[src/rtl/imem_pkg.sv]
// Shared constants and FSM state type for the instruction-memory loader.
package imem_pkg;
  localparam int DEPTH = 64;
  localparam int AW    = 6;
  localparam logic [AW:0] MAX_COUNT = 7'd64;

  typedef enum logic [1:0] {
    IDLE  = 2'd0,
    LOAD  = 2'd1,
    WRITE = 2'd2,
    DONE  = 2'd3
  } state_t;
endpackage

[src/rtl/imem_byte_packer.sv]
// Packs a little-endian byte stream into 32-bit words: byte k lands in bits [8k+7:8k].
module imem_byte_packer (
  input  logic        clk,
  input  logic        rst_n,
  input  logic        clear,
  input  logic        accept,
  input  logic [7:0]  byte_data,
  output logic [31:0] word,
  output logic        last_byte
);
  logic [1:0]  cnt_r;
  logic [31:0] word_r;

  // byte lane counter and assembly register
  always_ff @(posedge clk) begin
    if (!rst_n) begin
      cnt_r  <= 2'd0;
      word_r <= 32'd0;
    end else if (clear) begin
      cnt_r  <= 2'd0;
      word_r <= 32'd0;
    end else if (accept) begin
      word_r[{cnt_r, 3'b000} +: 8] <= byte_data;
      cnt_r                        <= cnt_r + 2'd1;
    end else begin
      cnt_r  <= cnt_r;
      word_r <= word_r;
    end
  end

  assign word      = word_r;
  assign last_byte = (cnt_r == 2'd3);
endmodule

[src/rtl/imem_loader.sv]
// Boot loader: streams bytes into 32-bit words, writes them to instruction memory
// from word 0 upward, and holds the core in reset until the load completes.
module imem_loader
  import imem_pkg::*;
(
  input  logic          clk,
  input  logic          rst_n,
  input  logic          start,
  input  logic [AW:0]   word_count,
  input  logic          byte_valid,
  input  logic [7:0]    byte_data,
  output logic          byte_ready,
  output logic          we,
  output logic [AW-1:0] waddr,
  output logic [31:0]   wdata,
  output logic          busy,
  output logic          done,
  output logic          err,
  output logic          core_rst_n
);
  state_t        state_r, next_s;
  logic [AW:0]   count_r;
  logic [AW-1:0] waddr_r;
  logic          byte_ready_r, we_r, busy_r, done_r, err_r, core_rst_n_r;
  logic          legal_s, idle_like_s, load_start_s, bad_start_s;
  logic          accept_s, last_byte_s, last_addr_s;
  logic [31:0]   word_s;

  assign legal_s      = (word_count != 7'd0) && (word_count <= MAX_COUNT);
  assign idle_like_s  = (state_r == IDLE) || (state_r == DONE);
  assign load_start_s = start && legal_s && idle_like_s;
  assign bad_start_s  = start && !legal_s && idle_like_s;
  assign accept_s     = byte_valid && byte_ready_r;
  assign last_addr_s  = ({1'b0, waddr_r} == (count_r - 7'd1));

  imem_byte_packer u_packer (
    .clk       (clk),
    .rst_n     (rst_n),
    .clear     (load_start_s),
    .accept    (accept_s),
    .byte_data (byte_data),
    .word      (word_s),
    .last_byte (last_byte_s)
  );

  // next-state logic
  always_comb begin
    next_s = state_r;
    case (state_r)
      IDLE: begin
        if (load_start_s) next_s = LOAD;
        else              next_s = IDLE;
      end
      LOAD: begin
        if (accept_s && last_byte_s) next_s = WRITE;
        else                         next_s = LOAD;
      end
      WRITE: begin
        if (last_addr_s) next_s = DONE;
        else             next_s = LOAD;
      end
      DONE: begin
        if (load_start_s)     next_s = LOAD;
        else if (bad_start_s) next_s = IDLE;
        else                  next_s = DONE;
      end
      default: next_s = IDLE;
    endcase
  end

  // state, address/count tracking and registered outputs decoded from the next state
  always_ff @(posedge clk) begin
    if (!rst_n) begin
      state_r      <= IDLE;
      count_r      <= 7'd0;
      waddr_r      <= 6'd0;
      byte_ready_r <= 1'b0;
      we_r         <= 1'b0;
      busy_r       <= 1'b0;
      done_r       <= 1'b0;
      err_r        <= 1'b0;
      core_rst_n_r <= 1'b0;
    end else begin
      state_r      <= next_s;
      byte_ready_r <= (next_s == LOAD);
      we_r         <= (next_s == WRITE);
      busy_r       <= (next_s == LOAD) || (next_s == WRITE);
      done_r       <= (next_s == DONE);
      core_rst_n_r <= (next_s == DONE);
      if (load_start_s) begin
        count_r <= word_count;
        waddr_r <= 6'd0;
        err_r   <= 1'b0;
      end else if (bad_start_s) begin
        count_r <= count_r;
        waddr_r <= waddr_r;
        err_r   <= 1'b1;
      end else if ((state_r == WRITE) && (next_s == LOAD)) begin
        count_r <= count_r;
        waddr_r <= waddr_r + 6'd1;
        err_r   <= err_r;
      end else begin
        count_r <= count_r;
        waddr_r <= waddr_r;
        err_r   <= err_r;
      end
    end
  end

  assign byte_ready = byte_ready_r;
  assign we         = we_r;
  assign waddr      = waddr_r;
  assign wdata      = word_s;
  assign busy       = busy_r;
  assign done       = done_r;
  assign err        = err_r;
  assign core_rst_n = core_rst_n_r;
endmodule
[config.mk]
export PLATFORM = asap7
export DESIGN_NAME = imem_loader
export DESIGN_NICKNAME = d
export VERILOG_FILES = /design/src/rtl/imem_pkg.sv /design/src/rtl/imem_byte_packer.sv /design/src/rtl/imem_loader.sv
export SDC_FILE = /design/constraint.sdc
export NUM_CORES = 1
export LEC_CHECK = 0
export BUFFER_PORTS_ARGS = -buffer_cell BUFx2_ASAP7_75t_R
export CAP_MARGIN = 0
export CORE_MARGIN = 1.2
export CORE_UTILIZATION = 30
export CORNER = BC
export DETAILED_ROUTE_END_ITERATION = 6
export PLACE_DENSITY = 0.49
export RECOVER_POWER = 100
export SLEW_MARGIN = 40
export SYNTH_ARGS = -nofsm -noshare
export SYNTH_HDL_FRONTEND = slang
export SYNTH_SLANG_ARGS = --single-unit
[constraint.sdc]
# times in ps, capacitances in fF
create_clock -name clk -period 250 [get_ports clk]
set_input_delay 25 -clock clk [delete_from_list [all_inputs] [get_ports clk]]
set_output_delay 25 -clock clk [all_outputs]
set_load 3 [all_outputs]
==> flow_summary.ini, run 1 <==
[outcome]
status = complete, no violations

[routing]
wl_per_cell_um = 1.80
drt_iter0_drc = 97
vias = 2570
drc = 0
vias_per_cell = 6.05
first_pass_iters = 3
wl_um = 767
ant_nets = 0

[logic_synthesis]
syn_area_um2 = 36.7
yosysUniqueCellTypes = 33
syn-instance-count = 279
ys_ff_latch = 54
ys_seq_area_share_pct = 42.9
syn_nets = 298
synth_area_per_cell_um2 = 0.132
yosys_warnings = 1

[cells_and_area]
antenna_cells = 0
finalInstanceArea_um2 = 43.8
area_growth_pct = 19.3
layoutNonFillerInstCount = 425
drive_gt1_share_pct = 44.6
utilization_pct = 36.8
finalNetCount = 363
fillers = 608

[sta]
setup_violations = 0
tns_ps = 0
slew-limit-headroom_pct = 69.1
fmax_mhz = 4460
fin_worst_skew_ps = 3.10
final_max_slew_viol_count = 0
worstMarginPinSlew_ps = 98.8
finalCritPeriodShare_pct = 89.7
finalHoldViolCount = 0
fin_ws_ps = 25.7
fin_crit_ps = 224
whs_ps = 2.61
rsz0062_at_grt = no

[power_and_ir_drop]
p_leak_nw = 28.3
ir_drop_uv = 4700
power_density_nw_per_um2 = 14000
total_power_uw = 613

[worst_setup_path]
end_kind = flop
start_kind = flop
cp.arrival_ps = 261
path_delay_family = flip-flops
cp_max_fo = 34
cp_slowest_stage_delay_ps = 56
path_common_cell = AND2x2
cp.required_ps = 287
crit_buf_inv = 1
slowest_stage = DFFHQNx1
critPathKind = flop to flop
path_cells = XNOR2x2 > AND2x2 > NAND3x2 > AND2x2 > BUFx2 > OA211x2

[cts]
clock-sinks = 54
ctsResizeCount = 0
cts_max_level = 2
clkTransAtPathRegs_ps = 22
cts_root_buffer = BUFx4
cts_setup_buffers = 0
insertion_delay_ps = 45
cts_tree = done
numCtsBuffers = 5
clk_path_buf_depth = 2

[placement]
place.gp.congestion = 0.499
place_inst = 410
port-buffer-count = 62
dpl-instance-area_um2 = 42.8
place_hpwl_um = 572
place_ws_ps = 34.6

[floorplanning]
die_x_um = 13.5
die_y_um = 13.5
top_level_ports = 63
start_util_pct = 30.9
rows = 40
dieArea_um2 = 181
core_um2 = 119

[grt]
grt_remaining_overflow = 0
grt.total_usage_pct = 5.20
grt_max_degree = 35
grt_pass1_vias = 2447
grt_pass1_wl_mm = 1.20

[flow_run]
max_cap_viol_count = 0

[worst_hold_path]
hp-class = input pin to flop
[power by group]
group	internal, mW	leakage, nW	switching [mW]	total [mW]
Combinational	0.0465	18.8	0.0443	0.0908
Clock	0.0772	0.641	0.104	0.181
Sequential	0.334	8.87	0.00780	0.342
[synthesized netlist by cell type]
cell	count	area [um2]
XOR2x2	2	0.321
NOR2x1	1	0.0875
OR5x1	1	0.117
DFFHQNx1	54	15.7
BUFx2	14	1.02
AND5x2	1	0.292
INVx1	50	2.19
AOI21x1	1	0.117
OA211x2	41	4.78
OR3x2	1	0.102
OR3x1	7	0.612
OA21x2	2	0.204
AND4x1	1	0.102
AO21x1	23	2.01
AND3x1	9	0.787
OR2x2	4	0.350
AND3x2	1	0.102
AND4x2	1	0.117
NAND2x1	30	2.62
OA31x2	1	0.219
AND5x1	3	0.350
AND2x2	5	0.437
OAI21x1	3	0.350
BUFx3	1	0.0875
NOR3x1	1	0.160
OR2x6	1	0.175
OR4x1	3	0.306
XNOR2x1	3	0.525
BUFx6f	2	0.292
AO21x2	1	0.102
AO31x2	2	0.467
NAND3x2	1	0.292
XNOR2x2	8	1.28
[layout by cell type, fill, tap and decap left out, types with 3 or more instances in the layout]
cell / netlist / final
BUFx3: 1 / 3
AND3x1: 9 / 9
OAI21x1: 3 / 3
BUFx4: 0 / 5
AND5x1: 3 / 4
NAND2x1: 30 / 30
OR4x1: 3 / 3
BUFx4f: 0 / 3
AO21x1: 23 / 23
OR3x1: 7 / 7
INVx1: 50 / 50
DFFHQNx1: 54 / 54
XNOR2x2: 8 / 8
OA211x2: 41 / 41
BUFx2: 14 / 72
AND2x2: 5 / 5
OR2x2: 4 / 4
XNOR2x1: 3 / 3
[worst paths after layout]
check / startpoint / endpoint / slack, ps / cells past startpoint
min reg2reg: err / err / 47 / 2
max: state_r[0] / u_packer.word[11] / 26 / 6
min: byte_data[1] / u_packer.word[1] / 3 / 2
max reg2reg: state_r[0] / u_packer.word[11] / 26 / 6
[state kept, by name, summed over array words and instances, names as in the netlist, 2 cells and up]
signal,cells
count_r,7
u_packer.cnt_r,2
state_r,2
waddr,6
u_packer.word,32
[cell families after synthesis]
| logic type | Yosys count | synth area share (%) |
|---|---|---|
| AOI/OAI and AO/OA | 74 | 22.5 |
| DFF | 54 | 42.9 |
| xor gates and xnor gates | 13 | 5.80 |
| and+or+nand+nor | 71 | 19.1 |
| buffers and inverters | 67 | 9.77 |
[repair_timing]
| action | in CTS | in global routing |
|---|---|---|
| hold endpoints to repair | 6 | 1 |
| hold buffers | 6 | 1 |
| endpoints found under the setup margin | 0 | 0 |
[area by class of cell]
class / count / area (um2) / area share, %
Clock buffer: 8 / 0.860 / 1.96
Sequential cell: 54 / 15.7 / 36.0
Inverter: 50 / 2.19 / 4.99
Multi-Input combinational cell: 158 / 17.2 / 39.2
Tap cell: 80 / 2.33 / 5.33
Timing Repair Buffer: 75 / 5.51 / 12.6
[routing by layer]
metal  GRT usage, %  wire length (um)  up-vias
M7                0                 0        -
M6                0                 0        0
M5             1.87                31        0
M4             1.77                53       40
M3             10.3               365      107
M2             11.4               317     1366
M1                -                 -     1057
Note: power is estimated with default switching activity, not from simulation.
==> inputs of run 2 (changes only) <==
==> constraint.sdc (replaced) <==
# times in ps, capacitances in fF
create_clock -name clk -period 250 [get_ports clk]
set_input_delay 37.5 -clock clk [delete_from_list [all_inputs] [get_ports clk]]
set_output_delay 37.5 -clock clk [all_outputs]
set_load 3 [all_outputs]
==> run 2 against run 1 <==
Compared with the run above:
- sequential share of layout area up 0.52 points
- global-route usage hardly changed
- critical path type unchanged
- first-iteration DRC count is 47% lower
- non-clock buffer count down 6
==> flow_summary.ini, run 2 (same netlist as run 1, synthesis figures left out) <==
[outcome]
status = complete, no violations

[worst_setup_path]
r2r_start = count_r[1]
cp.required_ps = 288
slowest_stage = DFFHQNx1
path_cells = AND5x1 > NAND2x1 > XOR2x2 > OA31x2 > AND5x1 > AO21x2
cp.arrival_ps = 257
startpoint = count_r[1]
end_kind = flop
rrSetupSlack_ps = 31
start_kind = flop
cp_slowest_stage_delay_ps = 57
cp_max_fo = 6
reg2regPathDepth = 6
critPathKind = flop to flop
path_common_cell = AND5x1
worstReg2RegEnd = waddr[5]

[floorplanning]
core_um2 = 119
start_util_pct = 30.9
top_level_ports = 63
die_x_um = 13.5
die_y_um = 13.5
dieArea_um2 = 181
rows = 40

[cts]
insertion_delay_ps = 45
clk_path_buf_depth = 2
clock-sinks = 54
numCtsBuffers = 5
ctsResizeCount = 0
cts_max_level = 2
cts_setup_buffers = 0
cts_root_buffer = BUFx4
cts_hold_buf = 0
clkTransAtPathRegs_ps = 24
cts_tree = done

[sta]
fin_ws_ps = 31.3
whs_ps = 10.2
tns_ps = 0
finalCritPeriodShare_pct = 87.5
worstMarginPinSlew_ps = 101
slew-limit-headroom_pct = 68.6
fin_crit_ps = 219
finalHoldViolCount = 0
fmax_mhz = 4570
fin_worst_skew_ps = 3.75
setup_violations = 0
final_max_slew_viol_count = 0
rsz0062_at_grt = no

[grt]
gr-max-usage-layer = M2
grt_use_m4_pct = 1.99
grt.total_usage_pct = 5.17
grtUsagem3_pct = 9.80
grt_pass1_vias = 2430
grt_pass1_wl_mm = 1.20
grtUsagem2_pct = 11.8
grt_remaining_overflow = 0
grt_max_degree = 19

[cells_and_area]
finalInstanceArea_um2 = 43.2
final_common_cell = BUFx2
area_growth_pct = 17.5
utilization_pct = 36.3
largest_register_ffs = 32
finalNetCount = 357
antenna_cells = 0
final_cell_mix = BUFx2 (67), DFFHQNx1 (54), INVx1 (50), OA211x2 (41), NAND2x1 (30)
fillers = 623
drive_gt1_share_pct = 43.5

[routing]
first_pass_iters = 3
vias = 2563
vias_per_cell = 6.13
ant_nets = 0
wl_per_cell_um = 1.84
drt_iter0_drc = 51
wl_um = 768
drc = 0

[power_and_ir_drop]
p_leak_nw = 27.9
power_density_nw_per_um2 = 13800
ir_drop_uv = 5140

[worst_hold_path]
hold_start = word_count[2]
min_path_cells = 2
min_to = count_r[2]
hp-class = input pin to flop

[placement]
place_hpwl_um = 580
port-buffer-count = 62
place_ws_ps = 29.2
place.gp.congestion = 0.515
dpl-instance-area_um2 = 42.9

[flow_run]
max_cap_viol_count = 0
[run 2: cell count changes in the layout (fill, tap and decap cells not counted)]
cell    previous run  this run
BUFx3              3         2
BUFx4f             3         0
BUFx2             72        67
INVx5              0         1
INVx3              0         1
[run 2: worst max-delay path, delay by kind of cell, from the launching register on]
kind,cells,cell delay [ps]
AND/OR/NAND/NOR,3,84
flip-flops,1,57
AO/OA/AOI/OAI,2,41
XOR/XNOR,1,28
[run 2: layout make-up]
cell class	count	area, um2	share of cell area, %
inverter	50	2.19	5.07
tap	80	2.33	5.40
timing repair buffer	69	5.06	11.7
clock inverter	2	0.175	0.405
sequential	54	15.7	36.5
multi-input combinational	158	17.2	39.8
clock buffer	5	0.510	1.18
[run 2: layer usage]
layer | routed length [um] | part of all wire, %
M7 | 0 | 0
M6 | 0 | 0
M4 | 53 | 6.9
M3 | 345 | 45
M5 | 29 | 3.8
M2 | 339 | 44
[run 2: per-stage QoR]
step                      cells  total power, mW
after floorplan             279            0.429
after global placement      411            0.447
after detailed placement    411            0.447
after CTS                   418            0.603
after global routing        418            0.612
final                       418            0.596
[run 2: worst max-delay path by stage]
stage                              to  slack [ps]
floorplan                    waddr[5]          40
global placement             waddr[5]          30
detailed placement  u_packer.word[22]          29
CTS                          waddr[5]          36
global route                 waddr[5]          27
finish                       waddr[5]          31
[run 2: where the power goes]
group	leakage, nW	internal (mW)	switching [mW]
Sequential	8.87	0.334	0.00773
Combinational	18.5	0.0450	0.0440
Clock	0.511	0.0544	0.111
==> inputs of run 3 (changes only) <==
--- a/config.mk
+++ b/config.mk
@@ -5,13 +5,14 @@
 export SDC_FILE = /design/constraint.sdc
 export NUM_CORES = 1
 export LEC_CHECK = 0
+export ABC_AREA = 1
 export BUFFER_PORTS_ARGS = -buffer_cell BUFx2_ASAP7_75t_R
 export CAP_MARGIN = 0
 export CORE_MARGIN = 1.2
 export CORE_UTILIZATION = 30
 export CORNER = BC
 export DETAILED_ROUTE_END_ITERATION = 6
-export PLACE_DENSITY = 0.49
+export PLACE_DENSITY = 0.48
 export RECOVER_POWER = 100
 export SLEW_MARGIN = 40
 export SYNTH_ARGS = -nofsm -noshare
==> run 3 against run 2 <==
Compared with the run above:
- sequential power down 1%
- non-clock buffer count up 2
- design area up 17%
- via count up 11%
- combinational power up 22%
- critical path depth up 3
- synthesized area up 17%
- critical path type unchanged
==> flow_summary.ini, run 3 <==
[worst_setup_path]
cp.arrival_ps = 264
critPathKind = flop to flop
start_kind = flop
path_cells = NAND2x2 > INVx3 > NAND2x1 > NAND2x1 > XOR2x2 > NOR3x1 > AOI21x1 > NAND3x1 > AOI21x1
end_kind = flop
path_depth = 9
cp_max_fo = 7
cp_slowest_stage_delay_ps = 54
slowest_stage = DFFHQNx1
path_delay_family = simple AND/OR/NAND/NOR gates
cp.required_ps = 283
reg2regPathDepth = 9
crit_buf_inv = 1

[cts]
cts_root_buffer = BUFx4
clock-sinks = 54
ctsResizeCount = 0
cts_hold_buf = 0
clkTransAtPathRegs_ps = 22
cts_max_level = 2
numCtsBuffers = 5
insertion_delay_ps = 46
cts_tree = done
cts_setup_buffers = 0
clk_path_buf_depth = 2

[logic_synthesis]
synth_top_area_share_pct = 36.8
synth_area_per_cell_um2 = 0.119
yosysUniqueCellTypes = 24
ys_top_cells_by_area = DFFHQNx1 (37%), NOR2x1 (10%), AND2x2 (8.0%)
yosysTopAreaCell = DFFHQNx1
synthArstFlopShare_pct = 0
syn_area_um2 = 42.8
syn-instance-count = 360
ys_seq_area_share_pct = 36.8
ys_top_cells_by_count = INVx1 (65), DFFHQNx1 (54), NOR2x1 (51)
ys_ff_latch = 54
yosys_warnings = 1
yosysMostFrequentCell = INVx1
synth_ff_type = DFFHQNx1
syn_nets = 379

[routing]
route.m4.wl_um = 44
drt_iter0_drc = 17
vias = 2836
first_pass_iters = 2
drc = 0
wl_m3_um = 394
wl_um = 846
wl_per_cell_um = 1.67
vias_per_cell = 5.60
wl_m2_um = 370
ant_nets = 0

[sta]
tns_ps = 0
whs_ps = 5.44
fin_ws_ps = 19.4
worstMarginPinSlew_ps = 108
setup_violations = 0
rsz0062_at_grt = no
fin_crit_ps = 231
finalCritPeriodShare_pct = 92.2
finalHoldViolCount = 0
fmax_mhz = 4340
final_max_slew_viol_count = 0
fin_worst_skew_ps = 3.39
slew-limit-headroom_pct = 66.2

[cells_and_area]
finalNetCount = 439
drive_gt1_share_pct = 32.4
final_common_cell = INVx1
final_cell_mix = INVx1 (69), BUFx2 (64), DFFHQNx1 (54), NOR2x1 (51), AND2x2 (39)
multi_input_area_um2 = 22.3
fillers = 724
antenna_cells = 0
area_growth_pct = 17.6
layoutNonFillerInstCount = 506
largest_register_ffs = 32
seq_area_um2 = 15.7

[flow_run]
max_cap_viol_count = 0

[placement]
port-buffer-count = 62
place_inst = 499
place.gp.congestion = 0.514
place_hpwl_um = 654
place_ws_ps = 24.3

[grt]
grt_remaining_overflow = 0
grt.total_usage_pct = 5.21
grt_pass1_vias = 2709
grt_max_degree = 36
grt_pass1_wl_mm = 1.37

[floorplanning]
start_util_pct = 31.1
die_x_um = 14.3
top_level_ports = 63
dieArea_um2 = 206
die_y_um = 14.3
rows = 43
core_um2 = 138

[outcome]
status = complete, no violations

[worst_hold_path]
hp-class = input pin to flop
min_path_cells = 3

[power_and_ir_drop]
ir_drop_uv = 4350
p_leak_nw = 32.1
total_power_uw = 712
power_density_nw_per_um2 = 14100
## run 3: worst reg2reg max path, stage delays in order (launching register included)
cell and delay (ps):
DFFHQNx1 54, NAND2x2 28, INVx3 10, NAND2x1 18, NAND2x1 9, XOR2x2 27, NOR3x1 12, AOI21x1 36
NAND3x1 15, AOI21x1 11
## run 3: layout make-up
cell class                 count  share of cell area, %
multi-input combinational    217                   44.3
timing repair buffer          71                   10.5
sequential                    54                   31.3
clock buffer                   7                   2.75
inverter                      71                   6.25
tap                           86                   4.98
## run 3: metal layers
| metal | vias to the layer above | GRT usage [%] | share of wire, % |
|---|---|---|---|
| M5 | 0 | 2.16 | 4.5 |
| M3 | 89 | 9.84 | 47 |
| M2 | 1500 | 11.8 | 44 |
| M1 | 1214 | - | - |
| M7 | - | 0 | 0 |
| M4 | 33 | 1.65 | 5.2 |
| M6 | 0 | 0 | 0 |
## run 3: worst paths after layout
kind         slack (ps)           from          to
max                  19     count_r[1]    waddr[0]
min                   5  word_count[2]  count_r[2]
max reg2reg          19     count_r[1]    waddr[0]
min reg2reg          42     count_r[6]  count_r[6]
## run 3: cell families after synthesis
group | after synthesis | synth area share [%]
and+or+nand+nor | 125 | 28.9
buffers and inverters | 89 | 11.0
DFF | 54 | 36.8
AOI/OAI and AO/OA | 83 | 19.9
xor gates and xnor gates | 9 | 3.37
## run 3: per-stage QoR
stage | cell area [um2] | utilization [%]
after floorplan | 42.8 | -
after global placement | 49.2 | 35.7
after detailed placement | 49.2 | 35.7
after CTS | 50.6 | 36.7
after global routing | 50.4 | 36.5
final | 50.4 | 36.5
## run 3: report_power, final
group | internal, mW | total (mW) | switching [mW]
clock | 0.155 | 0.265 | 0.110
combinational | 0.0418 | 0.109 | 0.0672
sequential | 0.332 | 0.338 | 0.00583
total | 0.529 | 0.712 | 0.183
